This design was run with modified .lib files in place of the original ASAP7 PDK's. Gate delays, capacitances and power were changed (see the excerpt below), so these are not the results of the original ASAP7. The PDK's .lef, .gds and wire RC files are unchanged.

<file path="config.mk">
export PLATFORM = asap7
export DESIGN_NAME = cam_capture_flat
export DESIGN_NICKNAME = d
export VERILOG_FILES = /design/src/rtl/cam_capture_if.sv /design/src/rtl/cam_capture.sv /design/src/flat_wrapper.sv
export SDC_FILE = /design/constraint.sdc
export NUM_CORES = 1
export LEC_CHECK = 0
export BC_NLDM_LIB_FILES = /design/modified/asap7sc7p5t_AO_RVT_FF_nldm_211120.lib /design/modified/asap7sc7p5t_INVBUF_RVT_FF_nldm_220122.lib /design/modified/asap7sc7p5t_OA_RVT_FF_nldm_211120.lib /design/modified/asap7sc7p5t_SIMPLE_RVT_FF_nldm_211120.lib /design/modified/asap7sc7p5t_SEQ_RVT_FF_nldm_220123.lib
export BUFFER_PORTS_ARGS = -buffer_cell BUFx4_ASAP7_75t_R
export CAP_MARGIN = 0
export CORE_MARGIN = 1.2
export CORE_UTILIZATION = 50
export CORNER = BC
export DETAILED_ROUTE_END_ITERATION = 10
export PLACE_DENSITY_LB_ADDON = 0.2
export SLEW_MARGIN = 15
export SYNTH_ARGS = -nofsm -noshare
export SYNTH_HDL_FRONTEND = slang
export SYNTH_SLANG_ARGS = --single-unit
</file>
<file path="constraint.sdc">
# times in ps, capacitances in fF
create_clock -name clk_25m -period 450 [get_ports clk_25m]
set_clock_uncertainty 5 [all_clocks]
set_input_delay 22.5 -clock clk_25m [delete_from_list [all_inputs] [get_ports clk_25m]]
set_output_delay 22.5 -clock clk_25m [all_outputs]
set_load 1 [all_outputs]
</file>
<file path="src/rtl/cam_capture_if.sv">
// cam_capture_if: camera pixel bus in, frame-buffer write port and status out
interface cam_capture_if #(
    parameter int ADDR_W = 19
);
    logic              init_done;
    logic              cam_pclk;
    logic              cam_vsync;
    logic              cam_href;
    logic [7:0]        cam_d;
    logic              wr_en;
    logic [ADDR_W-1:0] wr_addr;
    logic [15:0]       wr_data;
    logic              frame_done;
    logic              geom_err;

    modport master (
        output init_done, cam_pclk, cam_vsync, cam_href, cam_d,
        input  wr_en, wr_addr, wr_data, frame_done, geom_err
    );

    modport slave (
        input  init_done, cam_pclk, cam_vsync, cam_href, cam_d,
        output wr_en, wr_addr, wr_data, frame_done, geom_err
    );
endinterface

</file>
<file path="src/rtl/cam_capture.sv">
// cam_capture: locks to camera frames, pairs bytes into RGB565 writes, checks geometry
module cam_capture #(
    parameter int H_ACTIVE = 640,
    parameter int V_ACTIVE = 480,
    parameter int ADDR_W   = 19
) (
    input logic          clk_25m,
    input logic          rst,
    cam_capture_if.slave bus
);
    localparam int PW = $clog2(H_ACTIVE + 1);
    localparam int LW = $clog2(V_ACTIVE + 1);
    localparam logic [PW-1:0] H_MAX = PW'(H_ACTIVE);
    localparam logic [LW-1:0] V_MAX = LW'(V_ACTIVE);

    typedef enum logic [1:0] {S_IDLE, S_WAIT_VS, S_ACTIVE} state_t;

    // synchroniser word layout: [10]=pclk [9]=vsync [8]=href [7:0]=data
    logic [10:0]       r_s1;
    logic [10:0]       r_s2;
    logic [2:0]        r_s3;
    state_t            r_state;
    logic              r_phase;
    logic [7:0]        r_hi;
    logic [PW-1:0]     r_pix_cnt;
    logic [LW-1:0]     r_line_cnt;
    logic [ADDR_W-1:0] r_addr;
    logic [ADDR_W-1:0] r_wr_addr;
    logic [15:0]       r_wr_data;
    logic              r_wr_en;
    logic              r_frame_done;
    logic              r_geom_err;

    logic              w_pclk_rise;
    logic              w_vs_rise;
    logic              w_vs_fall;
    logic              w_href_fall;
    logic              w_byte;
    logic              w_line_has_pix;
    logic              w_pix_full;
    logic              w_lines_full;
    logic              w_short_line;
    logic [LW-1:0]     w_line_cnt_nx;
    logic [ADDR_W-1:0] w_line_pad;

    assign w_pclk_rise    = r_s2[10] & ~r_s3[2];
    assign w_vs_rise      = r_s2[9] & ~r_s3[1];
    assign w_vs_fall      = ~r_s2[9] & r_s3[1];
    assign w_href_fall    = ~r_s2[8] & r_s3[0];
    assign w_byte         = w_pclk_rise & r_s2[8];
    assign w_line_has_pix = r_pix_cnt != '0;
    assign w_pix_full     = r_pix_cnt == H_MAX;
    assign w_lines_full   = r_line_cnt == V_MAX;
    assign w_short_line   = w_line_has_pix & ~w_pix_full;
    // line count as it stands after this cycle's line end, so a coincident frame end sees it
    assign w_line_cnt_nx  = (w_href_fall && w_line_has_pix && !w_lines_full) ? r_line_cnt + LW'(1) : r_line_cnt;
    // distance from the current address to the next row boundary on a short line
    assign w_line_pad     = ADDR_W'(H_MAX - r_pix_cnt);

    assign bus.wr_en      = r_wr_en;
    assign bus.wr_addr    = r_wr_addr;
    assign bus.wr_data    = r_wr_data;
    assign bus.frame_done = r_frame_done;
    assign bus.geom_err   = r_geom_err;

    // Bring the whole camera bus through one shared 2-flop chain plus an edge-detect stage
    always_ff @(posedge clk_25m or posedge rst) begin
        if (rst) begin
            r_s1 <= '0;
            r_s2 <= '0;
            r_s3 <= '0;
        end else begin
            r_s1 <= {bus.cam_pclk, bus.cam_vsync, bus.cam_href, bus.cam_d};
            r_s2 <= r_s1;
            r_s3 <= r_s2[10:8];
        end
    end

    // Frame state machine: byte pairing, linear addressing and geometry checking
    always_ff @(posedge clk_25m or posedge rst) begin
        if (rst) begin
            r_state      <= S_IDLE;
            r_phase      <= 1'b0;
            r_hi         <= '0;
            r_pix_cnt    <= '0;
            r_line_cnt   <= '0;
            r_addr       <= '0;
            r_wr_addr    <= '0;
            r_wr_data    <= '0;
            r_wr_en      <= 1'b0;
            r_frame_done <= 1'b0;
            r_geom_err   <= 1'b0;
        end else begin
            r_wr_en      <= 1'b0;
            r_frame_done <= 1'b0;
            if (!bus.init_done) begin
                r_state <= S_IDLE;
            end else begin
                case (r_state)
                    S_IDLE: r_state <= S_WAIT_VS;
                    S_WAIT_VS: begin
                        if (w_vs_fall) begin
                            r_state    <= S_ACTIVE;
                            r_phase    <= 1'b0;
                            r_pix_cnt  <= '0;
                            r_line_cnt <= '0;
                            r_addr     <= '0;
                            r_geom_err <= 1'b0;
                        end
                    end
                    S_ACTIVE: begin
                        if (w_byte) begin
                            r_phase <= ~r_phase;
                            if (w_lines_full) begin
                                r_geom_err <= 1'b1;
                            end else if (!r_phase) begin
                                r_hi <= r_s2[7:0];
                            end else if (w_pix_full) begin
                                r_geom_err <= 1'b1;
                            end else begin
                                r_wr_en   <= 1'b1;
                                r_wr_addr <= r_addr;
                                r_wr_data <= {r_hi, r_s2[7:0]};
                                r_addr    <= r_addr + ADDR_W'(1);
                                r_pix_cnt <= r_pix_cnt + PW'(1);
                            end
                        end
                        if (w_href_fall) begin
                            r_phase    <= 1'b0;
                            r_pix_cnt  <= '0;
                            r_line_cnt <= w_line_cnt_nx;
                            if (r_phase || w_short_line)
                                r_geom_err <= 1'b1;
                            if (w_short_line)
                                r_addr <= r_addr + w_line_pad;
                        end
                        if (w_vs_rise) begin
                            r_frame_done <= 1'b1;
                            r_state      <= S_WAIT_VS;
                            if (w_line_cnt_nx != V_MAX)
                                r_geom_err <= 1'b1;
                        end
                    end
                    default: r_state <= S_IDLE;
                endcase
            end
        end
    end
endmodule

</file>
<file path="src/flat_wrapper.sv">
// flat-port wrapper written by rule: the top's interface ports become plain ports
module cam_capture_flat 
#(
    parameter int H_ACTIVE = 640,
    parameter int V_ACTIVE = 480,
    parameter int ADDR_W   = 19
)
  (clk_25m, rst, bus_init_done, bus_cam_pclk, bus_cam_vsync, bus_cam_href, bus_cam_d, bus_wr_en, bus_wr_addr, bus_wr_data, bus_frame_done, bus_geom_err);
  cam_capture_if #(.ADDR_W(ADDR_W)) bus_i ();
  input logic clk_25m;
  input logic rst;
  input wire logic [$bits(bus_i.init_done)-1:0] bus_init_done;
  input wire logic [$bits(bus_i.cam_pclk)-1:0] bus_cam_pclk;
  input wire logic [$bits(bus_i.cam_vsync)-1:0] bus_cam_vsync;
  input wire logic [$bits(bus_i.cam_href)-1:0] bus_cam_href;
  input wire logic [$bits(bus_i.cam_d)-1:0] bus_cam_d;
  output wire logic [$bits(bus_i.wr_en)-1:0] bus_wr_en;
  output wire logic [$bits(bus_i.wr_addr)-1:0] bus_wr_addr;
  output wire logic [$bits(bus_i.wr_data)-1:0] bus_wr_data;
  output wire logic [$bits(bus_i.frame_done)-1:0] bus_frame_done;
  output wire logic [$bits(bus_i.geom_err)-1:0] bus_geom_err;
  assign bus_i.init_done = bus_init_done;
  assign bus_i.cam_pclk = bus_cam_pclk;
  assign bus_i.cam_vsync = bus_cam_vsync;
  assign bus_i.cam_href = bus_cam_href;
  assign bus_i.cam_d = bus_cam_d;
  assign bus_wr_en = bus_i.wr_en;
  assign bus_wr_addr = bus_i.wr_addr;
  assign bus_wr_data = bus_i.wr_data;
  assign bus_frame_done = bus_i.frame_done;
  assign bus_geom_err = bus_i.geom_err;
  cam_capture #(.H_ACTIVE(H_ACTIVE), .V_ACTIVE(V_ACTIVE), .ADDR_W(ADDR_W)) u_core (.clk_25m(clk_25m), .rst(rst), .bus(bus_i));
endmodule
</file>
<file path="asap7_excerpts/config.mk">
# Some lines of asap7/config.mk
# A value set with ?= is a default, which the design's own settings replace.
export DONT_USE_CELLS          = *x1p*_ASAP7* *xp*_ASAP7*
export DONT_USE_CELLS          += SDF* ICG*
export PLACE_DENSITY ?= 0.60
export MIN_ROUTING_LAYER       ?= M2
export MIN_CLK_ROUTING_LAYER   ?= M4
export MAX_ROUTING_LAYER       ?= M7
</file>
<file path="asap7_excerpts/tech.lef">
# Some lines of asap7/lef/asap7_tech_1x_201209.lef
LAYER M2
  TYPE ROUTING ;
  DIRECTION HORIZONTAL ;
  WIDTH 0.018 ;
  PITCH 0.045 0.036 ;
END M2
LAYER M3
  TYPE ROUTING ;
  DIRECTION VERTICAL ;
  PITCH 0.036 ;
  WIDTH 0.018 ;
END M3
LAYER M4
  TYPE ROUTING ;
  DIRECTION HORIZONTAL ;
  PITCH 0.048 ;
  WIDTH 0.024 ;
END M4
LAYER M5
  TYPE ROUTING ;
  DIRECTION VERTICAL ;
  PITCH 0.048 ;
  WIDTH 0.024 ;
END M5
LAYER M6
  TYPE ROUTING ;
  DIRECTION HORIZONTAL ;
  PITCH 0.064 ;
  WIDTH 0.032 ;
END M6
LAYER M7
  TYPE ROUTING ;
  DIRECTION VERTICAL ;
  PITCH 0.064 ;
  WIDTH 0.032 ;
  TYPE ROUTING ;
  DIRECTION VERTICAL ;
END M7
# Some lines of asap7/lef/asap7sc7p5t_28_R_1x_220121a.lef
SITE asap7sc7p5t
  CLASS CORE ;
  SIZE 0.054 BY 0.270 ;
END asap7sc7p5t
</file>
<file path="asap7_excerpts/setRC.tcl">
# Some lines of asap7/setRC.tcl
# kohm/um and fF/um, for estimates until the routed wires are extracted.
set_layer_rc -layer M2 -resistance 4.62311E-02 -capacitance 1.84542E-01
set_layer_rc -layer M3 -resistance 3.63251E-02 -capacitance 1.53955E-01
set_layer_rc -layer M4 -resistance 2.03083E-02 -capacitance 1.89434E-01
set_layer_rc -layer M5 -resistance 1.93005E-02 -capacitance 1.71593E-01
set_layer_rc -layer M6 -resistance 1.18619E-02 -capacitance 1.76146E-01
set_layer_rc -layer M7 -resistance 1.25311E-02 -capacitance 1.47030E-01
set_wire_rc -signal -resistance 3.23151E-02 -capacitance 1.73323E-01
set_wire_rc -clock -resistance 5.13971E-02 -capacitance 1.44549E-01
</file>
<file path="asap7_excerpts/modified/cells.lib">
/* Modified .lib (not the original ASAP7 values) */
/* An excerpt, not the whole library; the values are the modified ones that the flow read. Cells:
   for some kinds of gate, the type with the most instances after synthesis of run 1. It also covers
   part of the worst setup path after layout of run 1. Delay tables are given for some arcs of that
   path, cut to the rows and columns near its slews and loads. Where several tables fit an arc's
   edges, the slowest sets its delay; tables that set no delay on this path are left out. Further
   tables are examples, with their first few index points only. All files have the units and
   conditions of the first. Everything else is left out. */
/* /design/modified/asap7sc7p5t_AO_RVT_FF_nldm_211120.lib (modified) */
library (asap7sc7p5t_AO_RVT_FF_nldm_211120) {
  delay_model : table_lookup;
  capacitive_load_unit (1,ff);
  leakage_power_unit : "1pW";
  time_unit : "1ps";
  voltage_unit : "1V";
  nom_voltage : 0.77;
  lu_table_template (delay_template_7x7_x1) {
    variable_1 : input_net_transition;
    variable_2 : total_output_net_capacitance;
  }
  cell (AO21x1_ASAP7_75t_R) {
    area : 0.08748;
    leakage_power () {
      value : 90.2166;
    }
    pin (Y) {
      direction : output;
      function : "(A1 * A2) + (B)";
    }
    pin (A1) {
      direction : input;
      capacitance : 0.570407;
      rise_capacitance : 0.570407;
      fall_capacitance : 0.562669;
    }
    pin (A2) {
      direction : input;
      capacitance : 0.583439;
      rise_capacitance : 0.583439;
      fall_capacitance : 0.583281;
    }
    pin (B) {
      direction : input;
      capacitance : 0.583706;
      rise_capacitance : 0.576673;
      fall_capacitance : 0.583706;
    }
  }
  cell (AO22x1_ASAP7_75t_R) {
    area : 0.13122;
    pin (Y) {
      direction : output;
      function : "(A1 * A2) + (B1 * B2)";
      timing () {
        related_pin : "B1";
        timing_sense : positive_unate;
        timing_type : combinational;
        when : "(!A1 * A2 * B2)";
        cell_fall (delay_template_7x7_x1) {
          index_1 ("5, 10");
          index_2 ("0.72, 1.44");
          values ( \
            "13.2481, 15.0009", \
            "14.2844, 16.0337" \
          );
        }
      }
    }
    pin (A1) {
      direction : input;
      capacitance : 0.381911;
      rise_capacitance : 0.381911;
      fall_capacitance : 0.381696;
    }
    pin (A2) {
      direction : input;
      capacitance : 0.415006;
      rise_capacitance : 0.409911;
      fall_capacitance : 0.415006;
    }
    pin (B1) {
      direction : input;
      capacitance : 0.404327;
      rise_capacitance : 0.404327;
      fall_capacitance : 0.39955;
    }
    pin (B2) {
      direction : input;
      capacitance : 0.428839;
      rise_capacitance : 0.428839;
      fall_capacitance : 0.428308;
    }
  }
}
/* /design/modified/asap7sc7p5t_INVBUF_RVT_FF_nldm_220122.lib (modified) */
library (asap7sc7p5t_INVBUF_RVT_FF_nldm_211120) {
  lu_table_template (delay_template_7x7_x1) {
    variable_1 : input_net_transition;
    variable_2 : total_output_net_capacitance;
  }
  power_lut_template (power_template_7x7_x1) {
    variable_1 : input_transition_time;
    variable_2 : total_output_net_capacitance;
  }
  cell (BUFx2_ASAP7_75t_R) {
    area : 0.0729;
    leakage_power () {
      value : 86.9786;
    }
    pin (Y) {
      direction : output;
      function : "A";
      timing () {
        related_pin : "A";
        timing_sense : positive_unate;
        timing_type : combinational;
        cell_rise (delay_template_7x7_x1) {
          index_1 ("5, 10");
          index_2 ("1.44, 2.88, 5.76");
          values ( \
            "8.21312, 9.69331, 12.318", \
            "9.2, 10.6764, 13.3027" \
          );
        }
      }
    }
    pin (A) {
      direction : input;
      capacitance : 0.582812;
      rise_capacitance : 0.582812;
      fall_capacitance : 0.582473;
    }
  }
  cell (INVx1_ASAP7_75t_R) {
    area : 0.04374;
    leakage_power () {
      value : 37.1825;
    }
    pin (Y) {
      direction : output;
      function : "!A";
      timing () {
        related_pin : "A";
        timing_sense : negative_unate;
        timing_type : combinational;
        cell_rise (delay_template_7x7_x1) {
          index_1 ("20, 40, 80");
          index_2 ("1.44, 2.88, 5.76");
          values ( \
            "11.6701, 16.235, 23.9147", \
            "15.5401, 21.6551, 30.9147", \
            "20.9981, 29.1496, 41.6153" \
          );
        }
      }
      internal_power () {
        related_pin : "A";
        rise_power (power_template_7x7_x1) {
          index_1 ("5, 10, 20");
          index_2 ("0.72, 1.44");
          values ( \
            "0.198265, 0.204194", \
            "0.190895, 0.194464", \
            "0.193469, 0.194864" \
          );
        }
      }
    }
    pin (A) {
      direction : input;
      capacitance : 0.711065;
      rise_capacitance : 0.711025;
      fall_capacitance : 0.711065;
    }
  }
}
/* /design/modified/asap7sc7p5t_OA_RVT_FF_nldm_211120.lib (modified) */
library (asap7sc7p5t_OA_RVT_FF_nldm_211120) {
  lu_table_template (delay_template_7x7_x1) {
    variable_1 : input_net_transition;
    variable_2 : total_output_net_capacitance;
  }
  power_lut_template (power_template_7x7_x1) {
    variable_1 : input_transition_time;
    variable_2 : total_output_net_capacitance;
  }
  cell (OA21x2_ASAP7_75t_R) {
    area : 0.10206;
    leakage_power () {
      value : 99.4501;
    }
    pin (Y) {
      direction : output;
      function : "(A1 * B) + (A2 * B)";
      timing () {
        related_pin : "A2";
        timing_sense : positive_unate;
        timing_type : combinational;
        cell_rise (delay_template_7x7_x1) {
          index_1 ("5, 10");
          index_2 ("1.44, 2.88");
          values ( \
            "9.58501, 11.1848", \
            "10.4533, 12.0529" \
          );
        }
      }
      internal_power () {
        related_pin : "B";
        when : "(!A1 * A2)";
        rise_power (power_template_7x7_x1) {
          index_1 ("5, 10");
          index_2 ("1.44, 2.88");
          values ( \
            "0.227733, 0.238272", \
            "0.221545, 0.231384" \
          );
        }
      }
    }
    pin (A1) {
      direction : input;
      capacitance : 0.680193;
      rise_capacitance : 0.671132;
      fall_capacitance : 0.680193;
    }
    pin (A2) {
      direction : input;
      capacitance : 0.713339;
      rise_capacitance : 0.713339;
      fall_capacitance : 0.713263;
    }
    pin (B) {
      direction : input;
      capacitance : 0.699953;
      rise_capacitance : 0.699953;
      fall_capacitance : 0.692177;
    }
  }
}
/* /design/modified/asap7sc7p5t_SIMPLE_RVT_FF_nldm_211120.lib (modified) */
library (asap7sc7p5t_SIMPLE_RVT_FF_nldm_250407) {
  lu_table_template (delay_template_7x7) {
    variable_1 : input_net_transition;
    variable_2 : total_output_net_capacitance;
  }
  cell (AND2x2_ASAP7_75t_R) {
    area : 0.08748;
    cell_leakage_power : 82.2506;
    leakage_power () {
      value : 82.2506;
    }
    pin (Y) {
      direction : output;
      function : "(A * B)";
      timing () {
        related_pin : "A";
        timing_sense : positive_unate;
        timing_type : combinational;
        cell_rise (delay_template_7x7) {
          index_1 ("5, 10");
          index_2 ("1.44, 2.88");
          values ( \
            "9.82207, 11.5039", \
            "10.4777, 12.1579" \
          );
        }
      }
    }
    pin (A) {
      direction : input;
      capacitance : 0.588148;
      rise_capacitance : 0.588148;
      fall_capacitance : 0.576405;
    }
    pin (B) {
      direction : input;
      capacitance : 0.600091;
      rise_capacitance : 0.599185;
      fall_capacitance : 0.600091;
    }
  }
  cell (FAx1_ASAP7_75t_R) {
    area : 0.20412;
    cell_leakage_power : 116.344;
    leakage_power () {
      value : 116.344;
    }
    pin (CON) {
      direction : output;
      function : "(!A * !B) + (!A * !CI) + (!B * !CI)";
      timing () {
        related_pin : "CI";
        timing_sense : negative_unate;
        timing_type : combinational;
        when : "(!A * B)";
        cell_rise (delay_template_7x7) {
          index_1 ("10, 20, 40");
          index_2 ("1.44, 2.88, 5.76");
          values ( \
            "17.1148, 24.0541, 37.6885", \
            "19.9032, 26.8497, 40.5339", \
            "25.2685, 32.6281, 46.3186" \
          );
        }
      }
    }
    pin (SN) {
      direction : output;
      function : "(A * B * !CI) + (A * !B * CI) + (!A * B * CI) + (!A * !B * !CI)";
    }
    pin (A) {
      direction : input;
      capacitance : 2.3702;
      rise_capacitance : 2.3702;
      fall_capacitance : 2.36802;
    }
    pin (B) {
      direction : input;
      capacitance : 2.6007;
      rise_capacitance : 2.5969;
      fall_capacitance : 2.6007;
    }
    pin (CI) {
      direction : input;
      capacitance : 1.9155;
      rise_capacitance : 1.91289;
      fall_capacitance : 1.9155;
    }
  }
  cell (NAND2x1_ASAP7_75t_R) {
    area : 0.08748;
    cell_leakage_power : 65.7205;
    leakage_power () {
      value : 65.7205;
    }
    pin (Y) {
      direction : output;
      function : "(!A) + (!B)";
      timing () {
        related_pin : "A";
        timing_sense : negative_unate;
        timing_type : combinational;
        cell_rise (delay_template_7x7) {
          index_1 ("5, 10, 20");
          index_2 ("0.72, 1.44");
          values ( \
            "5.19581, 6.53732", \
            "6.29397, 7.64349", \
            "8.23718, 9.8429" \
          );
        }
      }
    }
    pin (A) {
      direction : input;
      capacitance : 1.23004;
      rise_capacitance : 1.23004;
      fall_capacitance : 1.19165;
    }
    pin (B) {
      direction : input;
      capacitance : 1.23183;
      rise_capacitance : 1.22999;
      fall_capacitance : 1.23183;
    }
  }
  cell (NOR2x1_ASAP7_75t_R) {
    area : 0.08748;
    cell_leakage_power : 55.0475;
    leakage_power () {
      value : 55.0475;
    }
    pin (Y) {
      direction : output;
      function : "(!A * !B)";
      timing () {
        related_pin : "A";
        timing_sense : negative_unate;
        timing_type : combinational;
        cell_rise (delay_template_7x7) {
          index_1 ("5, 10, 20");
          index_2 ("0.72, 1.44");
          values ( \
            "8.03138, 10.2675", \
            "9.47399, 11.7814", \
            "11.3325, 14.0836" \
          );
        }
      }
    }
    pin (A) {
      direction : input;
      capacitance : 1.30733;
      rise_capacitance : 1.2633;
      fall_capacitance : 1.30733;
    }
    pin (B) {
      direction : input;
      capacitance : 1.32503;
      rise_capacitance : 1.32503;
      fall_capacitance : 1.32268;
    }
  }
  cell (OR3x1_ASAP7_75t_R) {
    area : 0.08748;
    cell_leakage_power : 70.6225;
    leakage_power () {
      value : 70.6225;
    }
    pin (Y) {
      direction : output;
      function : "(A) + (B) + (C)";
      timing () {
        related_pin : "C";
        timing_sense : positive_unate;
        timing_type : combinational;
        cell_fall (delay_template_7x7) {
          index_1 ("20, 40");
          index_2 ("0.72, 1.44");
          values ( \
            "20.325, 22.6494", \
            "22.6465, 25.0477" \
          );
        }
      }
    }
    pin (A) {
      direction : input;
      capacitance : 0.692917;
      rise_capacitance : 0.692917;
      fall_capacitance : 0.691615;
    }
    pin (B) {
      direction : input;
      capacitance : 0.649978;
      rise_capacitance : 0.637548;
      fall_capacitance : 0.649978;
    }
    pin (C) {
      direction : input;
      capacitance : 0.685044;
      rise_capacitance : 0.671153;
      fall_capacitance : 0.685044;
    }
  }
  cell (TIEHIx1_ASAP7_75t_R) {
    area : 0.04374;
    cell_leakage_power : 1.02052;
    leakage_power () {
      value : 1.02052;
    }
    pin (H) {
      direction : output;
      function : "1";
    }
  }
  cell (XNOR2x2_ASAP7_75t_R) {
    area : 0.16038;
    cell_leakage_power : 209.936;
    leakage_power () {
      value : 209.936;
    }
    pin (Y) {
      direction : output;
      function : "(A * B) + (!A * !B)";
    }
    pin (A) {
      direction : input;
      capacitance : 1.13635;
      rise_capacitance : 1.12962;
      fall_capacitance : 1.13635;
    }
    pin (B) {
      direction : input;
      capacitance : 1.06506;
      rise_capacitance : 1.06506;
      fall_capacitance : 0.964128;
    }
  }
  cell (XOR2x2_ASAP7_75t_R) {
    area : 0.16038;
    pin (Y) {
      direction : output;
      function : "(A * !B) + (!A * B)";
      timing () {
        related_pin : "B";
        timing_sense : non_unate;
        timing_type : combinational;
        cell_rise (delay_template_7x7) {
          index_1 ("40, 80, 160");
          index_2 ("2.88, 5.76");
          values ( \
            "36.4546, 41.0542", \
            "43.1079, 47.7162", \
            "52.9451, 57.5632" \
          );
        }
      }
    }
    pin (A) {
      direction : input;
      capacitance : 1.04562;
      rise_capacitance : 0.964655;
      fall_capacitance : 1.04562;
    }
    pin (B) {
      direction : input;
      capacitance : 1.13583;
      rise_capacitance : 1.13583;
      fall_capacitance : 1.12896;
    }
  }
}
/* /design/modified/asap7sc7p5t_SEQ_RVT_FF_nldm_220123.lib (modified) */
library (asap7sc7p5t_SEQ_RVT_FF_nldm_220123) {
  lu_table_template (delay_template_7x7) {
    variable_1 : input_net_transition;
    variable_2 : total_output_net_capacitance;
  }
  power_lut_template (passive_power_template_7x1) {
    variable_1 : input_transition_time;
  }
  cell (DFFASRHQNx1_ASAP7_75t_R) {
    area : 0.37908;
    leakage_power () {
      value : 223.085;
    }
    pin (QN) {
      direction : output;
      function : "IQN";
      timing () {
        related_pin : "CLK";
        timing_sense : non_unate;
        timing_type : rising_edge;
        cell_rise (delay_template_7x7) {
          index_1 ("5, 10, 20");
          index_2 ("5.76, 11.52");
          values ( \
            "55.9834, 72.4464", \
            "57.5094, 74.0094", \
            "60.2201, 76.7139" \
          );
        }
      }
    }
    pin (CLK) {
      direction : input;
      capacitance : 0.538373;
      rise_capacitance : 0.538373;
      fall_capacitance : 0.538165;
      internal_power () {
        when : "(!D * !RESETN * !SETN * !QN)";
        rise_power (passive_power_template_7x1) {
          index_1 ("5, 10, 20");
          values ( \
            "0.284325, 0.280211, 0.276226" \
          );
        }
      }
    }
    pin (D) {
      direction : input;
      capacitance : 0.667069;
      rise_capacitance : 0.667069;
      fall_capacitance : 0.663947;
    }
    pin (RESETN) {
      direction : input;
      capacitance : 0.859113;
      rise_capacitance : 0.859113;
      fall_capacitance : 0.856324;
    }
    pin (SETN) {
      direction : input;
      capacitance : 1.24597;
      rise_capacitance : 1.24346;
      fall_capacitance : 1.24597;
    }
    ff (IQN,IQNN) {
      clear : "!SETN";
      clocked_on : "CLK";
      next_state : "!D";
      preset : "!RESETN";
    }
  }
}
</file>
# results with the modified .lib
Word level (Yosys, flattened, before mapping)
Cells that the tools add are included.
W data, S select, Z words.

word-level totals
  word-level logic and storage cells = 104
  output and inout bits = 38
  bits in registers = 112

cells by class
  reduce and logical (&&, ||, !) cells = 14
  equality and inequality tests = 13
  $add $sub $neg = 5
  multiplexer cells = 45
  bitwise operators = 13

operators by type and width
  kind                      number
  $mux W19                  7
  $mux W10                  6
  $pmux W19 S2              1
  $mux W9                   3
  $mux W1                   20
  $pmux W10 S2              1
  $add A19 B1 Y19 const B   1
  $add A19 B19 Y19          1
  $pmux W9 S2               1
  $ne A3 B2 Y1 const B      4
  $sub A10 B10 Y11 const A  1
  $add A10 B1 Y10 const B   1
  $eq A10 B10 Y1 const B    1
  $reduce_bool A10 Y1       1
  $add A9 B1 Y9 const B     1
  $eq A9 B9 Y1 const B      1
  $ne A9 B9 Y1 const B      1
  $reduce_and A4 Y1         2
  $not A1 Y1                7
  $reduce_and A7 Y1         1
  $and A1 B1 Y1             6
  $mux W2                   3
  $ne A3 B1 Y1 const B      2
  $pmux W2 S3               1
  13 further kinds          16

Longest topological paths before layout
Gate-level depths: netlist of run 1.

  word-level depth = 10
  mapped depth = 17
  mapped depth without buffers = 15

Worst setup path before layout of run 1
OpenSTA, ideal clock, no wires.

  kind = register -> register
  start = reg u_core.r_pix_cnt[0]
  end = reg u_core.r_addr[18]
  arrival = 320.7 ps
  library setup time = 14.7 ps
  slack = 109.6 ps
  clock period less this slack = 340.4 ps
  cell stages (with the launch flop) = 18
  cell sequence = DFFASRHQNx1 BUFx2 XOR2x2 FAx1 INVx1 FAx1 FAx1 BUFx2 INVx1 OR3x1 AO21x1 AO221x1 AO21x1 AO221x1 AO22x1 XNOR2x2 OA21x2 AO221x1

between the ends
  word-level cells in the longest chain between the ends = 8
  elaborated cells between the ends (all ways) = 13

RTL lines
  element                                                                   line                source
  from (decl)                                                               cam_capture.sv:25   logic [PW-1:0] r_pix_cnt;
  from (signal assigned)                                                    cam_capture.sv:125  r_pix_cnt <= r_pix_cnt + PW'(1);
  parallel branches: the longest is 6 deep, another holds $add A19 B19 Y19  -
  $mux W19 (*)                                                              cam_capture.sv:128  if (w_href_fall) begin
  $pmux W19 S2 (*)                                                          cam_capture.sv:99   case (r_state)
  to (signal assigned)                                                      cam_capture.sv:124  r_addr <= r_addr + ADDR_W'(1);
  to (signal assigned)                                                      cam_capture.sv:135  r_addr <= r_addr + w_line_pad;
  to (decl)                                                                 cam_capture.sv:27   logic [ADDR_W-1:0] r_addr;

Every way passes the cells marked *.
A chain may end at the register's enable or synchronous reset.

Final worst setup path of run 1
  start = reg u_core.r_pix_cnt[1]
  end = reg u_core.r_addr[18]

The elaborated chain is that of the path after synthesis.

Use of the excerpt's cells after synthesis of run 1
instances and area
  cell                           number  total area (µm²)
  DFFASRHQNx1                    112     42.457
  INVx1                          97      4.243
  OA21x2                         64      6.532
  OR3x1                          47      4.112
  BUFx2                          47      3.426
  AO21x1                         41      3.587
  NAND2x1                        33      2.887
  AND2x2                         30      2.624
  XNOR2x2                        25      4.010
  NOR2x1                         18      1.575
  AO22x1                         12      1.575
  XOR2x2                         6       0.962
  FAx1                           3       0.612
  TIEHIx1                        1       0.044
  types not in the excerpt (25)  166     18.852
  total                          702     97.496

Cell delays on the worst setup path of the routed design of run 1
Extracted parasitics: loads include the wires, and delays are computed at the effective capacitance, not at the whole load.

launch
  kind = register -> register
  launch clock arrival = 33.0 ps

arcs
  cell         timing arc  edges       input wire delay (ps)  input transition (ps)  fanout  load capacitance (fF)  cell delay (ps)  arrival at the output (ps)
  DFFASRHQNx1  CLK->QN     rise->rise  0.0                    18.5                   8       6.85                   62.7             95.7
  XOR2x2       B->Y        rise->rise  0.4                    51.4                   2       3.12                   38.6             134.7
  FAx1         B->CON      rise->fall  0.2                    15.1                   1       0.78                   13.9             148.8
  INVx1        A->Y        fall->rise  0.0                    20.4                   1       2.00                   13.5             162.3
  FAx1         CI->CON     rise->fall  0.1                    17.3                   3       3.37                   23.3             185.8
  FAx1         CI->CON     fall->rise  0.2                    39.3                   5       5.73                   45.8             231.8
  INVx1        A->Y        rise->fall  0.5                    75.9                   2       1.48                   16.5             248.8
  OR3x1        C->Y        fall->fall  0.1                    22.1                   1       0.69                   20.5             269.4
  AO21x1       A2->Y       fall->fall  0.1                    8.6                    2       1.34                   12.1             281.5
  AO221x1      A2->Y       fall->fall  0.1                    7.8                    4       2.97                   21.2             302.8
  AO21x1       A1->Y       fall->fall  0.1                    14.8                   5       5.12                   20.4             323.3
  AO221x1      A2->Y       fall->fall  1.2                    22.7                   1       0.54                   17.5             342.0
  AO22x1       B1->Y       fall->fall  0.0                    5.8                    1       1.32                   14.8             356.9
  XNOR2x2      A->Y        fall->rise  0.2                    8.8                    2       1.42                   22.2             379.3
  OA21x2       A2->Y       rise->rise  0.0                    9.0                    1       0.71                   9.5              388.8
  AO221x1      B1->Y       rise->rise  0.1                    5.8                    1       0.77                   12.8             401.6

end of the path
  arrival = 401.7 ps
  required time = 464.5 ps
  slack = 62.9 ps

# results with the modified .lib
==> results of run 1 <==
-- synth_stat cells (12+ instances only) --
cell and n:
AND2x2 30, AND3x1 26, AO21x1 41, AO22x1 12, AOI21x1 19, BUFx2 47
DFFASRHQNx1 112, INVx1 97, NAND2x1 33, NOR2x1 18, OA21x2 64, OAI21x1 23
OR2x2 20, OR3x1 47, OR4x1 17, XNOR2x2 25
-- tightest hold or removal path, delay by kind of cell --
kind,cells,cell delay (ps)
buffers and inverters,4,32
-- final timing paths --
kind                                          end  cells after the start                start
setup / recovery                u_core.r_addr[18]                     15  u_core.r_pix_cnt[1]
hold / removal                     u_core.r_s1[3]                      4         bus_cam_d[3]
setup reg to reg                u_core.r_addr[18]                     15  u_core.r_pix_cnt[1]
hold reg to reg                    u_core.r_s2[0]                      1       u_core.r_s1[0]
max in group asynchronous  u_core.bus.wr_data[15]                      5                  rst
min in group asynchronous         u_core.r_s2[10]                      5                  rst
-- state kept, by name, summed over array words and instances, names as in the netlist --
signal / cells
u_core.r_pix_cnt: 10
u_core.r_line_cnt: 9
u_core.bus.geom_err: 1
u_core.r_hi: 8
u_core.r_phase: 1
u_core.r_s2: 11
u_core.r_s3: 3
u_core.r_state: 2
u_core.r_addr: 19
u_core.bus.wr_en: 1
u_core.r_s1: 11
u_core.bus.frame_done: 1
u_core.bus.wr_addr: 19
u_core.bus.wr_data: 16
-- cell usage in the layout (no fill, tap or decap), types with 3 or more instances in the layout --
cell,Yosys,layout
AND5x1,6,6
MAJx2,3,3
AND4x1,4,4
AO21x1,41,41
INVx1,97,96
BUFx2,47,40
AND3x1,26,26
AND2x2,30,30
AO221x1,10,10
FAx1,3,3
NOR3x1,3,3
DFFASRHQNx1,112,112
BUFx4,0,60
OR4x1,17,17
AOI21x1,19,19
XNOR2x2,25,25
OR3x1,47,47
XOR2x2,6,6
OR2x2,20,20
OAI21x1,23,23
AO22x1,12,12
OA21x2,64,64
TIEHIx1,1,112
BUFx3,1,5
NOR2x1,18,18
OAI22x1,5,5
NAND2x1,33,33
OA211x2,10,10
AO32x1,6,6
-- layout make-up --
| cell class | instances | area (µm²) | area share (%) |
|---|---|---|---|
| Timing Repair Buffer | 97 | 8.70 | 7.76 |
| Clock buffer | 9 | 0.919 | 0.818 |
| Sequential cell | 112 | 42.5 | 37.8 |
| Tap cell | 102 | 2.97 | 2.65 |
| Tie cell | 112 | 4.90 | 4.36 |
| Inverter | 97 | 4.26 | 3.79 |
| Multi-Input combinational cell | 443 | 47.1 | 42.0 |
| Clock inverter | 6 | 0.933 | 0.831 |
-- metal layers --
layer	routed length (µm)	vias up	global-route usage, %	share of wire (%)
M7	0	-	0	0
M6	0	0	0	0
M5	47	0	2.43	2.5
M4	138	55	1.60	7.3
M3	1010	373	18.9	54
M2	680	3898	19.2	36
M1	-	2597	-	-
-- repair_timing --
item,CTS,global route
hold buffers,35,5
setup endpoints to repair,0,0
hold endpoints to repair,12,24
-- stage by stage --
stage / hold slack [ps] / worst slack (ps) / area [µm²]
floorplan: 7.53 / 110 / 102
global placement: 18.0 / 73.9 / 107
detailed placement: 18.0 / 67.0 / 107
CTS: 0.831 / 63.5 / 112
global route: 0.290 / 52.5 / 112
finish: 2.58 / 62.9 / 112
-- where the power goes --
| group | internal (µW) | total (µW) | leakage, µW | switching, µW |
|---|---|---|---|---|
| sequential | 277 | 330 | 0.0148 | 53.8 |
| combinational | 189 | 355 | 0.0441 | 167 |
| clock | 52.6 | 203 | 0.00144 | 150 |
-- kinds of logic (layout without fill, tap and decap cells) --
| kind of cell | after synthesis | after routing | share of synthesized area, % |
|---|---|---|---|
| AO/OA/AOI/OAI | 196 | 196 | 22.4 |
| XOR/XNOR | 31 | 31 | 5.10 |
| adder cells (fa/ha/maj) | 6 | 6 | 1.03 |
| buffers and inverters | 146 | 209 | 8.11 |
| flip-flops | 112 | 112 | 43.5 |
| other | 1 | 112 | 0.0449 |
| AND/OR/NAND/NOR | 210 | 210 | 19.8 |
==> flow_results.xml, run 1 <==
<?xml version="1.0" encoding="UTF-8"?>
<metrics>
  <group name="placed_design">
    <metric name="port-buffer-count" unit="">51</metric>
    <metric name="post-dp-hpwl" unit="µm">1310</metric>
    <metric name="gp_routability_congestion" unit="">0.584</metric>
    <metric name="numPlacedInstances" unit="">923</metric>
  </group>
  <group name="floorplan">
    <metric name="floorplan.die_area" unit="µm²">268</metric>
    <metric name="initial_util" unit="%">51.0</metric>
    <metric name="core-area" unit="µm²">191</metric>
    <metric name="die_x" unit="µm">16.4</metric>
    <metric name="row_count" unit="">51</metric>
    <metric name="pin_count" unit="">52</metric>
    <metric name="die_h" unit="µm">16.4</metric>
  </group>
  <group name="cts">
    <metric name="cts_sinks" unit="">112</metric>
    <metric name="numCtsBuffers" unit="">9</metric>
    <metric name="insertion_delay" unit="ps">34</metric>
    <metric name="cts_post_setup_buffers_inserted" unit="">0</metric>
    <metric name="ctsHtreeMaxLevel" unit="">3</metric>
    <metric name="post_cts_resize_count" unit="">0</metric>
    <metric name="path_clk_slew" unit="ps">19</metric>
    <metric name="tritoncts" unit="">done</metric>
    <metric name="cts.path.max_buffers" unit="">2</metric>
    <metric name="cts.root.buffer_cell" unit="">BUFx4</metric>
  </group>
  <group name="timing">
    <metric name="timing.setup.tns" unit="ps">0</metric>
    <metric name="timing_hold_violations_final" unit="">0</metric>
    <metric name="slew_headroom" unit="%">36.8</metric>
    <metric name="post_route_fraction_of_the_period_consumed_by_the_critical_path" unit="%">86.0</metric>
    <metric name="max_freq" unit="MHz">2580</metric>
    <metric name="finalWorstPathRequiredPeriod" unit="ps">387</metric>
    <metric name="rsz_0062_raised_after_global_routing" unit="">false</metric>
    <metric name="worst_margin_slew" unit="ps">202</metric>
    <metric name="slew_violations" unit="">0</metric>
    <metric name="setup_viol" unit="">0</metric>
  </group>
  <group name="setup_path">
    <metric name="path_buf_inv" unit="">2</metric>
    <metric name="cp_cell_sequence" unit="">XOR2x2 &gt; FAx1 &gt; INVx1 &gt; FAx1 &gt; FAx1 &gt; INVx1 &gt; OR3x1 &gt; AO21x1 &gt; AO221x1 &gt; AO21x1 &gt; AO221x1 &gt; AO22x1 &gt; XNOR2x2 &gt; OA21x2 &gt; AO221x1</metric>
    <metric name="worst_ep_arrival_time" unit="ps">402</metric>
    <metric name="required" unit="ps">465</metric>
    <metric name="cp_max_fo" unit="">8</metric>
    <metric name="regToRegSetupSlack" unit="ps">63</metric>
    <metric name="timing.setup.critical_path_class" unit="">flop to flop</metric>
    <metric name="worstSetupEndpointType" unit="">flop</metric>
    <metric name="start_kind" unit="">flop</metric>
    <metric name="cpLargestDelayFamily" unit="">compound AO/OA/AOI/OAI gates</metric>
    <metric name="critical-path-slowest-cell" unit="">DFFASRHQNx1</metric>
    <metric name="critical-path-max-stage-delay" unit="ps">63</metric>
  </group>
  <group name="route">
    <metric name="drtPass1Iterations" unit="">4</metric>
    <metric name="post-route-drc-count" unit="">0</metric>
    <metric name="routed_wirelength" unit="µm">1880</metric>
    <metric name="detail-route-antenna-nets" unit="">0</metric>
    <metric name="drt-wirelength-per-cell" unit="µm">1.92</metric>
    <metric name="post_drt_via_cell_ratio" unit="">7.08</metric>
    <metric name="vias" unit="">6923</metric>
    <metric name="violation_count_after_the_first_detailed_routing_iteration" unit="">185</metric>
  </group>
  <group name="global_routing">
    <metric name="globalRouteOverflowTotal" unit="">0</metric>
    <metric name="number_of_global_route_vias_before_repair" unit="">6352</metric>
    <metric name="grt_start_max_net_pins" unit="">113</metric>
    <metric name="global_route.usage.total" unit="%">8.68</metric>
    <metric name="global_route_wire_length_before_repair" unit="µm">3070</metric>
  </group>
  <group name="synthesis">
    <metric name="post_synth_instance_area" unit="µm²">97.5</metric>
    <metric name="biggest_area_contributors_in_the_synthesized_netlist" unit="">DFFASRHQNx1 44%, OA21x2 6.7%, INVx1 4.4%, OR3x1 4.2%, XNOR2x2 4.1%</metric>
    <metric name="ys.flop_type" unit="">DFFASRHQNx1</metric>
    <metric name="yosys_warnings" unit="">1</metric>
    <metric name="synth.largest_area_cell" unit="">DFFASRHQNx1</metric>
    <metric name="synth_seq_area_share" unit="%">43.5</metric>
    <metric name="post_synth_arst_share" unit="%">100</metric>
    <metric name="syn-instance-count" unit="">702</metric>
    <metric name="synthesis.area_per_instance" unit="µm²">0.139</metric>
    <metric name="number_of_flip_flops_and_latches_in_the_synthesized_netlist" unit="">112</metric>
    <metric name="synth_top_area_share" unit="%">43.5</metric>
    <metric name="post_synth_num_cell_types" unit="">39</metric>
  </group>
  <group name="run_status">
    <metric name="result_of_the_run" unit="">finished, final reports clean</metric>
  </group>
  <group name="cells_and_area">
    <metric name="layout.core_utilization" unit="%">58.7</metric>
    <metric name="finalNonFillerCells" unit="">978</metric>
    <metric name="antenna_cells" unit="">0</metric>
    <metric name="finalNetCount" unit="">889</metric>
    <metric name="layout_cell_share_with_drive_strength_beyond_1" unit="%">31.5</metric>
    <metric name="fillCellCount" unit="">989</metric>
    <metric name="area_delta_synth_final" unit="%">15.1</metric>
  </group>
  <group name="power_and_ir_drop">
    <metric name="power.static_leakage" unit="µW">0.0603</metric>
    <metric name="finalPower" unit="µW">889</metric>
    <metric name="power_per_cell_area" unit="nW/µm²">7920</metric>
    <metric name="worst_ir_drop_vdd" unit="mV">2.36</metric>
  </group>
  <group name="worst_hold_path">
    <metric name="worst_hold_path_type" unit="">input pin to flop</metric>
  </group>
  <group name="flow_run">
    <metric name="timing.max_cap.violations" unit="">0</metric>
  </group>
</metrics>
Note: power is estimated with default switching activity, not from simulation.
==> run 2, diff against run 1 <==
--- a/config.mk
+++ b/config.mk
@@ -8,7 +8,6 @@
 export BC_NLDM_LIB_FILES = /design/modified/asap7sc7p5t_AO_RVT_FF_nldm_211120.lib /design/modified/asap7sc7p5t_INVBUF_RVT_FF_nldm_220122.lib /design/modified/asap7sc7p5t_OA_RVT_FF_nldm_211120.lib /design/modified/asap7sc7p5t_SIMPLE_RVT_FF_nldm_211120.lib /design/modified/asap7sc7p5t_SEQ_RVT_FF_nldm_220123.lib
 export BUFFER_PORTS_ARGS = -buffer_cell BUFx4_ASAP7_75t_R
 export CAP_MARGIN = 0
-export CORE_MARGIN = 1.2
 export CORE_UTILIZATION = 50
 export CORNER = BC
 export DETAILED_ROUTE_END_ITERATION = 10
==> constraint.sdc (replaced) <==
# times in ps, capacitances in fF
create_clock -name clk_25m -period 340 [get_ports clk_25m]
set_clock_uncertainty 5 [all_clocks]
set_input_delay 17 -clock clk_25m [delete_from_list [all_inputs] [get_ports clk_25m]]
set_output_delay 17 -clock clk_25m [all_outputs]
set_load 1 [all_outputs]
# results with the modified .lib
==> flow_results.xml, run 2 (same netlist as run 1, synthesis figures left out) <==
<?xml version="1.0" encoding="UTF-8"?>
<metrics>
  <group name="run_status">
    <metric name="result_of_the_run" unit="">finished, final reports clean</metric>
  </group>
  <group name="power_and_ir_drop">
    <metric name="seq_power_share" unit="%">35.0</metric>
    <metric name="power.static_leakage" unit="µW">0.0635</metric>
    <metric name="power_per_cell_area" unit="nW/µm²">10400</metric>
    <metric name="combinational_share_of_power" unit="%">42.7</metric>
    <metric name="p_int" unit="µW">697</metric>
    <metric name="worst_ir_drop_vdd" unit="mV">3.00</metric>
    <metric name="power.net_switching" unit="µW">495</metric>
    <metric name="clock_power_share" unit="%">22.3</metric>
    <metric name="finalPower" unit="µW">1190</metric>
    <metric name="power_switching_share" unit="%">41.6</metric>
  </group>
  <group name="route">
    <metric name="vias" unit="">7157</metric>
    <metric name="violation_count_after_the_first_detailed_routing_iteration" unit="">276</metric>
    <metric name="drt-wirelength-per-cell" unit="µm">1.94</metric>
    <metric name="detail-route-antenna-nets" unit="">0</metric>
    <metric name="post-route-drc-count" unit="">0</metric>
    <metric name="routed_wirelength" unit="µm">1960</metric>
    <metric name="drtPass1Iterations" unit="">5</metric>
    <metric name="post_drt_via_cell_ratio" unit="">7.09</metric>
  </group>
  <group name="global_routing">
    <metric name="number_of_global_route_vias_before_repair" unit="">6639</metric>
    <metric name="globalRouteOverflowTotal" unit="">0</metric>
    <metric name="global_route_wire_length_before_repair" unit="µm">3180</metric>
    <metric name="grt_start_max_net_pins" unit="">47</metric>
    <metric name="global_route.usage.total" unit="%">9.33</metric>
  </group>
  <group name="cells_and_area">
    <metric name="antenna_cells" unit="">0</metric>
    <metric name="finalNetCount" unit="">920</metric>
    <metric name="area_taken_by_flip_flops_and_latches" unit="µm²">42.5</metric>
    <metric name="layout_cell_share_with_drive_strength_beyond_1" unit="%">34.1</metric>
    <metric name="multi_input_comb_area" unit="µm²">47.2</metric>
    <metric name="fillCellCount" unit="">987</metric>
    <metric name="layout.core_utilization" unit="%">59.9</metric>
    <metric name="final_design_area_no_fill" unit="µm²">115</metric>
    <metric name="layout_common_cells" unit="">112 x DFFASRHQNx1, 112 x TIEHIx1, 96 x INVx1</metric>
    <metric name="area_delta_synth_final" unit="%">18.0</metric>
  </group>
  <group name="floorplan">
    <metric name="initial_util" unit="%">50.8</metric>
    <metric name="die_x" unit="µm">16.0</metric>
    <metric name="row_count" unit="">51</metric>
    <metric name="die_h" unit="µm">16.0</metric>
    <metric name="floorplan.die_area" unit="µm²">255</metric>
    <metric name="pin_count" unit="">52</metric>
    <metric name="core-area" unit="µm²">192</metric>
  </group>
  <group name="setup_path">
    <metric name="worst_ep_arrival_time" unit="ps">342</metric>
    <metric name="worstSetupEndpointType" unit="">flop</metric>
    <metric name="required" unit="ps">355</metric>
    <metric name="timing.setup.critical_path_class" unit="">flop to flop</metric>
    <metric name="start_kind" unit="">flop</metric>
    <metric name="cp_max_fo" unit="">10</metric>
  </group>
  <group name="timing">
    <metric name="finalWorstPathRequiredPeriod" unit="ps">327</metric>
    <metric name="final.hold.worst_slack" unit="ps">1.22</metric>
    <metric name="max_freq" unit="MHz">3050</metric>
    <metric name="slew_violations" unit="">0</metric>
    <metric name="worst_margin_slew" unit="ps">162</metric>
    <metric name="setup_viol" unit="">0</metric>
    <metric name="slew_headroom" unit="%">49.2</metric>
    <metric name="timing_hold_violations_final" unit="">0</metric>
    <metric name="timing.setup.tns" unit="ps">0</metric>
    <metric name="post_route_fraction_of_the_period_consumed_by_the_critical_path" unit="%">96.3</metric>
    <metric name="rsz_0062_raised_after_global_routing" unit="">false</metric>
  </group>
  <group name="cts">
    <metric name="tritoncts" unit="">done</metric>
    <metric name="numCtsBuffers" unit="">9</metric>
    <metric name="cts.path.max_buffers" unit="">2</metric>
    <metric name="ctsHtreeMaxLevel" unit="">3</metric>
    <metric name="insertion_delay" unit="ps">36</metric>
    <metric name="cts_sinks" unit="">112</metric>
    <metric name="path_clk_slew" unit="ps">27</metric>
    <metric name="cts.root.buffer_cell" unit="">BUFx4</metric>
  </group>
  <group name="worst_hold_path">
    <metric name="worst_hold_path_type" unit="">input pin to flop</metric>
  </group>
  <group name="placed_design">
    <metric name="post-dp-hpwl" unit="µm">1410</metric>
    <metric name="gp_routability_congestion" unit="">0.611</metric>
    <metric name="placed_area" unit="µm²">109</metric>
    <metric name="port-buffer-count" unit="">51</metric>
  </group>
  <group name="flow_run">
    <metric name="timing.max_cap.violations" unit="">0</metric>
  </group>
</metrics>
-- run 2: cell count changes in the layout (fill, tap and decap cells not counted), sizes merged --
cell / change
BUF: +31
CKINVDC: +1
INV: -1
-- run 2: timing repair --
| item | in CTS | in global routing |
|---|---|---|
| endpoints found under the hold margin | 12 | 0 |
| resized for setup | 0 | 1 |
| endpoints found under the setup margin | 2 | 2 |
| pin swaps | 1 | 0 |
| hold buffers | 47 | 0 |
| setup buffers | 1 | 0 |
-- run 2: area by class of cell --
| type | count | share of cell area, % |
|---|---|---|
| Tie cell | 112 | 4.26 |
| Tap cell | 102 | 2.59 |
| Timing Repair Buffer | 128 | 9.79 |
| Inverter | 97 | 3.70 |
| Multi-Input combinational cell | 443 | 41.0 |
| Clock buffer | 9 | 0.799 |
| Sequential cell | 112 | 36.9 |
| Clock inverter | 6 | 0.938 |
-- run 2: through the flow --
step | std cells | worst slack (ps)
after floorplan | 813 | 1.09
after global placement | 946 | 0.226
after detailed placement | 946 | -4.73
after CTS | 1009 | 8.93
after global routing | 1009 | 0.569
final | 1009 | 12.5
-- run 2: path summary, 6_finish.rpt --
kind | from | end | slack (ps) | cells after the start
max in group asynchronous | rst | u_core.bus.frame_done | 251 | 3
max reg2reg | u_core.r_pix_cnt[0] | u_core.r_addr[18] | 13 | 17
max | u_core.r_pix_cnt[0] | u_core.r_addr[18] | 13 | 17
min reg2reg | u_core.r_s1[1] | u_core.r_s2[1] | 24 | 1
min | bus_cam_vsync | u_core.r_s1[9] | 1 | 5
min in group asynchronous | rst | u_core.r_s3[1] | 1 | 2
-- run 2: routing by layer --
layer	wire length, µm	vias up	track usage, %
M2	702	4039	21.0
M3	1070	403	20.6
M7	0	-	0
M6	0	0	0
M1	-	2659	-
M4	145	56	1.50
M5	42	0	2.18
-- run 2: critical path: stages, from the launching register on --
cell	delay, ps
DFFASRHQNx1	47
BUFx3	16
NOR2x2	12
FAx1	15
INVx1	13
FAx1	13
BUFx3	12
FAx1	19
INVx1	12
OR3x1	20
AO21x1	13
AO221x1	21
AO21x2	18
AO221x1	16
AO22x1	15
XNOR2x2	22
OA21x2	9
AO221x1	12
-- run 2: power groups by stage --
stage               logic [µW]  clock network [µW]  registers [µW]
global placement           489                   0             424
CTS                        505                 269             417
finish                     509                 266             418
floorplan                  458                   0             403
global route               528                 281             421
detailed placement         494                   0             426
==> run 3, diff against run 2 <==
--- a/config.mk
+++ b/config.mk
@@ -8,11 +8,12 @@
 export BC_NLDM_LIB_FILES = /design/modified/asap7sc7p5t_AO_RVT_FF_nldm_211120.lib /design/modified/asap7sc7p5t_INVBUF_RVT_FF_nldm_220122.lib /design/modified/asap7sc7p5t_OA_RVT_FF_nldm_211120.lib /design/modified/asap7sc7p5t_SIMPLE_RVT_FF_nldm_211120.lib /design/modified/asap7sc7p5t_SEQ_RVT_FF_nldm_220123.lib
 export BUFFER_PORTS_ARGS = -buffer_cell BUFx4_ASAP7_75t_R
 export CAP_MARGIN = 0
+export CORE_ASPECT_RATIO = 0.75
 export CORE_UTILIZATION = 50
 export CORNER = BC
 export DETAILED_ROUTE_END_ITERATION = 10
 export PLACE_DENSITY_LB_ADDON = 0.2
-export SLEW_MARGIN = 15
+export SLEW_MARGIN = 20
 export SYNTH_ARGS = -nofsm -noshare
 export SYNTH_HDL_FRONTEND = slang
 export SYNTH_SLANG_ARGS = --single-unit
# results with the modified .lib
==> flow_results.xml, run 3 (same netlist as run 1, synthesis figures left out) <==
<?xml version="1.0" encoding="UTF-8"?>
<metrics>
  <group name="floorplan">
    <metric name="die_x" unit="µm">18.1</metric>
    <metric name="row_count" unit="">44</metric>
    <metric name="pin_count" unit="">52</metric>
    <metric name="die_h" unit="µm">14.1</metric>
    <metric name="initial_util" unit="%">51.0</metric>
    <metric name="core-area" unit="µm²">191</metric>
    <metric name="floorplan.die_area" unit="µm²">255</metric>
  </group>
  <group name="power_and_ir_drop">
    <metric name="combinational_share_of_power" unit="%">43.2</metric>
    <metric name="clock_power_share" unit="%">22.2</metric>
    <metric name="worst_ir_drop_vdd" unit="mV">3.70</metric>
    <metric name="power.static_leakage" unit="µW">0.0638</metric>
    <metric name="power_per_cell_area" unit="nW/µm²">10400</metric>
    <metric name="finalPower" unit="µW">1190</metric>
    <metric name="seq_power_share" unit="%">34.6</metric>
    <metric name="power_switching_share" unit="%">41.5</metric>
    <metric name="p_int" unit="µW">699</metric>
    <metric name="power.net_switching" unit="µW">495</metric>
  </group>
  <group name="setup_path">
    <metric name="cp_max_fo" unit="">5</metric>
    <metric name="reg2regPathDepth" unit="">17</metric>
    <metric name="start_kind" unit="">flop</metric>
    <metric name="timing.setup.critical_path_class" unit="">flop to flop</metric>
    <metric name="regToRegSetupSlack" unit="ps">10</metric>
    <metric name="required" unit="ps">355</metric>
    <metric name="worst_ep_arrival_time" unit="ps">346</metric>
    <metric name="worstSetupEndpointType" unit="">flop</metric>
    <metric name="critical_path.reg2reg.endpoint" unit="">u_core.r_addr[18]</metric>
    <metric name="rr_startpoint" unit="">u_core.r_pix_cnt[0]</metric>
  </group>
  <group name="route">
    <metric name="post_drt_via_cell_ratio" unit="">7.16</metric>
    <metric name="violation_count_after_the_first_detailed_routing_iteration" unit="">202</metric>
    <metric name="routed_wirelength" unit="µm">1920</metric>
    <metric name="drt-wirelength-per-cell" unit="µm">1.93</metric>
    <metric name="vias" unit="">7134</metric>
    <metric name="detail-route-antenna-nets" unit="">0</metric>
    <metric name="drtPass1Iterations" unit="">3</metric>
    <metric name="post-route-drc-count" unit="">0</metric>
  </group>
  <group name="global_routing">
    <metric name="number_of_global_route_vias_before_repair" unit="">6430</metric>
    <metric name="global_route.usage.total" unit="%">9.41</metric>
    <metric name="global_route_wire_length_before_repair" unit="µm">3140</metric>
    <metric name="grt_start_max_net_pins" unit="">113</metric>
    <metric name="globalRouteOverflowTotal" unit="">0</metric>
  </group>
  <group name="cts">
    <metric name="tritoncts" unit="">done</metric>
    <metric name="insertion_delay" unit="ps">35</metric>
    <metric name="cts_sinks" unit="">112</metric>
    <metric name="cts.path.max_buffers" unit="">2</metric>
    <metric name="numCtsBuffers" unit="">9</metric>
    <metric name="path_clk_slew" unit="ps">22</metric>
    <metric name="ctsHtreeMaxLevel" unit="">3</metric>
    <metric name="cts.root.buffer_cell" unit="">BUFx4</metric>
  </group>
  <group name="placed_design">
    <metric name="gp_routability_congestion" unit="">0.565</metric>
    <metric name="numPlacedInstances" unit="">930</metric>
    <metric name="port-buffer-count" unit="">51</metric>
    <metric name="post-dp-hpwl" unit="µm">1360</metric>
  </group>
  <group name="cells_and_area">
    <metric name="layout_common_cells" unit="">112 x DFFASRHQNx1, 112 x TIEHIx1, 95 x INVx1</metric>
    <metric name="layout_cell_share_with_drive_strength_beyond_1" unit="%">34.1</metric>
    <metric name="finalNetCount" unit="">921</metric>
    <metric name="finalNonFillerCells" unit="">996</metric>
    <metric name="antenna_cells" unit="">0</metric>
    <metric name="layout.core_utilization" unit="%">60.1</metric>
    <metric name="area_delta_synth_final" unit="%">17.9</metric>
  </group>
  <group name="flow_run">
    <metric name="timing.max_cap.violations" unit="">0</metric>
  </group>
  <group name="timing">
    <metric name="post_route_fraction_of_the_period_consumed_by_the_critical_path" unit="%">97.1</metric>
    <metric name="rsz_0062_raised_after_global_routing" unit="">false</metric>
    <metric name="final.hold.worst_slack" unit="ps">0.872</metric>
    <metric name="worst_margin_slew" unit="ps">190</metric>
    <metric name="finalWorstPathRequiredPeriod" unit="ps">330</metric>
    <metric name="setup_viol" unit="">0</metric>
    <metric name="timing.setup.tns" unit="ps">0</metric>
    <metric name="slew_headroom" unit="%">40.7</metric>
    <metric name="max_freq" unit="MHz">3030</metric>
    <metric name="slew_violations" unit="">0</metric>
    <metric name="timing_hold_violations_final" unit="">0</metric>
  </group>
  <group name="worst_hold_path">
    <metric name="worst_hold_path_type" unit="">input pin to asynchronous set/reset pin</metric>
  </group>
  <group name="run_status">
    <metric name="result_of_the_run" unit="">finished, final reports clean</metric>
  </group>
</metrics>
## run 3: changes by cell type in the layout (fill, tap and decap cells not counted), sizes merged
cell and delta:
BUF +1, CKINVDC +1, INV -1
## run 3: area by class of cell
type,count,area [µm²]
repair buffers,129,11.5
well taps,88,2.57
inverters,97,4.27
clock inverters,6,1.27
flip-flops and latches,112,42.5
tie cells,112,4.90
clock buffers,9,0.919
fillers,981,76.2
multi-input cells,443,47.1
## run 3: metal layers
metal  track usage, %  routed length (µm)  vias up
M1                  -                   -     2661
M2               23.0                 717     3988
M3               19.2                 984      440
M4               2.01                 177       45
M5               1.70                  39        0
M6                  0                   0        0
M7                  0                   0        -
## run 3: how the worst max path moves through the flow
stage / start / to / slack [ps] / cells past startpoint
floorplan: u_core.r_pix_cnt[0] / u_core.r_addr[18] / 1 / 17
global placement: u_core.r_pix_cnt[0] / u_core.r_addr[18] / 0.8 / 16
detailed placement: u_core.r_pix_cnt[0] / u_core.r_addr[18] / -4 / 16
CTS: u_core.r_pix_cnt[0] / u_core.r_addr[18] / 10 / 17
global route: u_core.r_pix_cnt[0] / u_core.r_addr[18] / 1 / 17
finish: u_core.r_pix_cnt[0] / u_core.r_addr[18] / 10 / 17
## run 3: worst max-delay path, stage by stage, from the launching register on
cell and delay, ps:
DFFASRHQNx1 44, BUFx3 11, XOR2x2 26, FAx1 12, INVx1 14, FAx1 14
BUFx3 13, FAx1 18, INVx1 12, OR3x1 19, AO21x1 12, AO221x1 21
AO21x2 19, AO221x1 16, AO22x1 14, XNOR2x2 22, OA211x2 12, AO221x1 10
## run 3: timing repair
item,4_1_cts,5_1_grt
setup buffers,1,1
hold buffers,48,1
gates resized for setup,0,0
endpoints found under the hold margin,34,11
pin swaps,1,0
endpoints found under the setup margin,2,2
## run 3: power by group through the flow
| stage | registers, µW | logic [µW] | clock network (µW) |
|---|---|---|---|
| final | 414 | 515 | 265 |
| after floorplan | 403 | 458 | 0 |
| after global placement | 421 | 493 | 0 |
| after detailed placement | 422 | 499 | 0 |
| after global routing | 417 | 537 | 281 |
| after CTS | 414 | 511 | 268 |
## run 3: per-stage QoR
| step | setup WS [ps] | cell area [µm²] |
|---|---|---|
| 6_report | 9.99 | 115 |
| 5_1_grt | 1.33 | 115 |
| 4_1_cts | 9.69 | 115 |
| 3_5_place_dp | -4.44 | 109 |
| 3_3_place_gp | 0.787 | 109 |
| 2_1_floorplan | 1.09 | 102 |
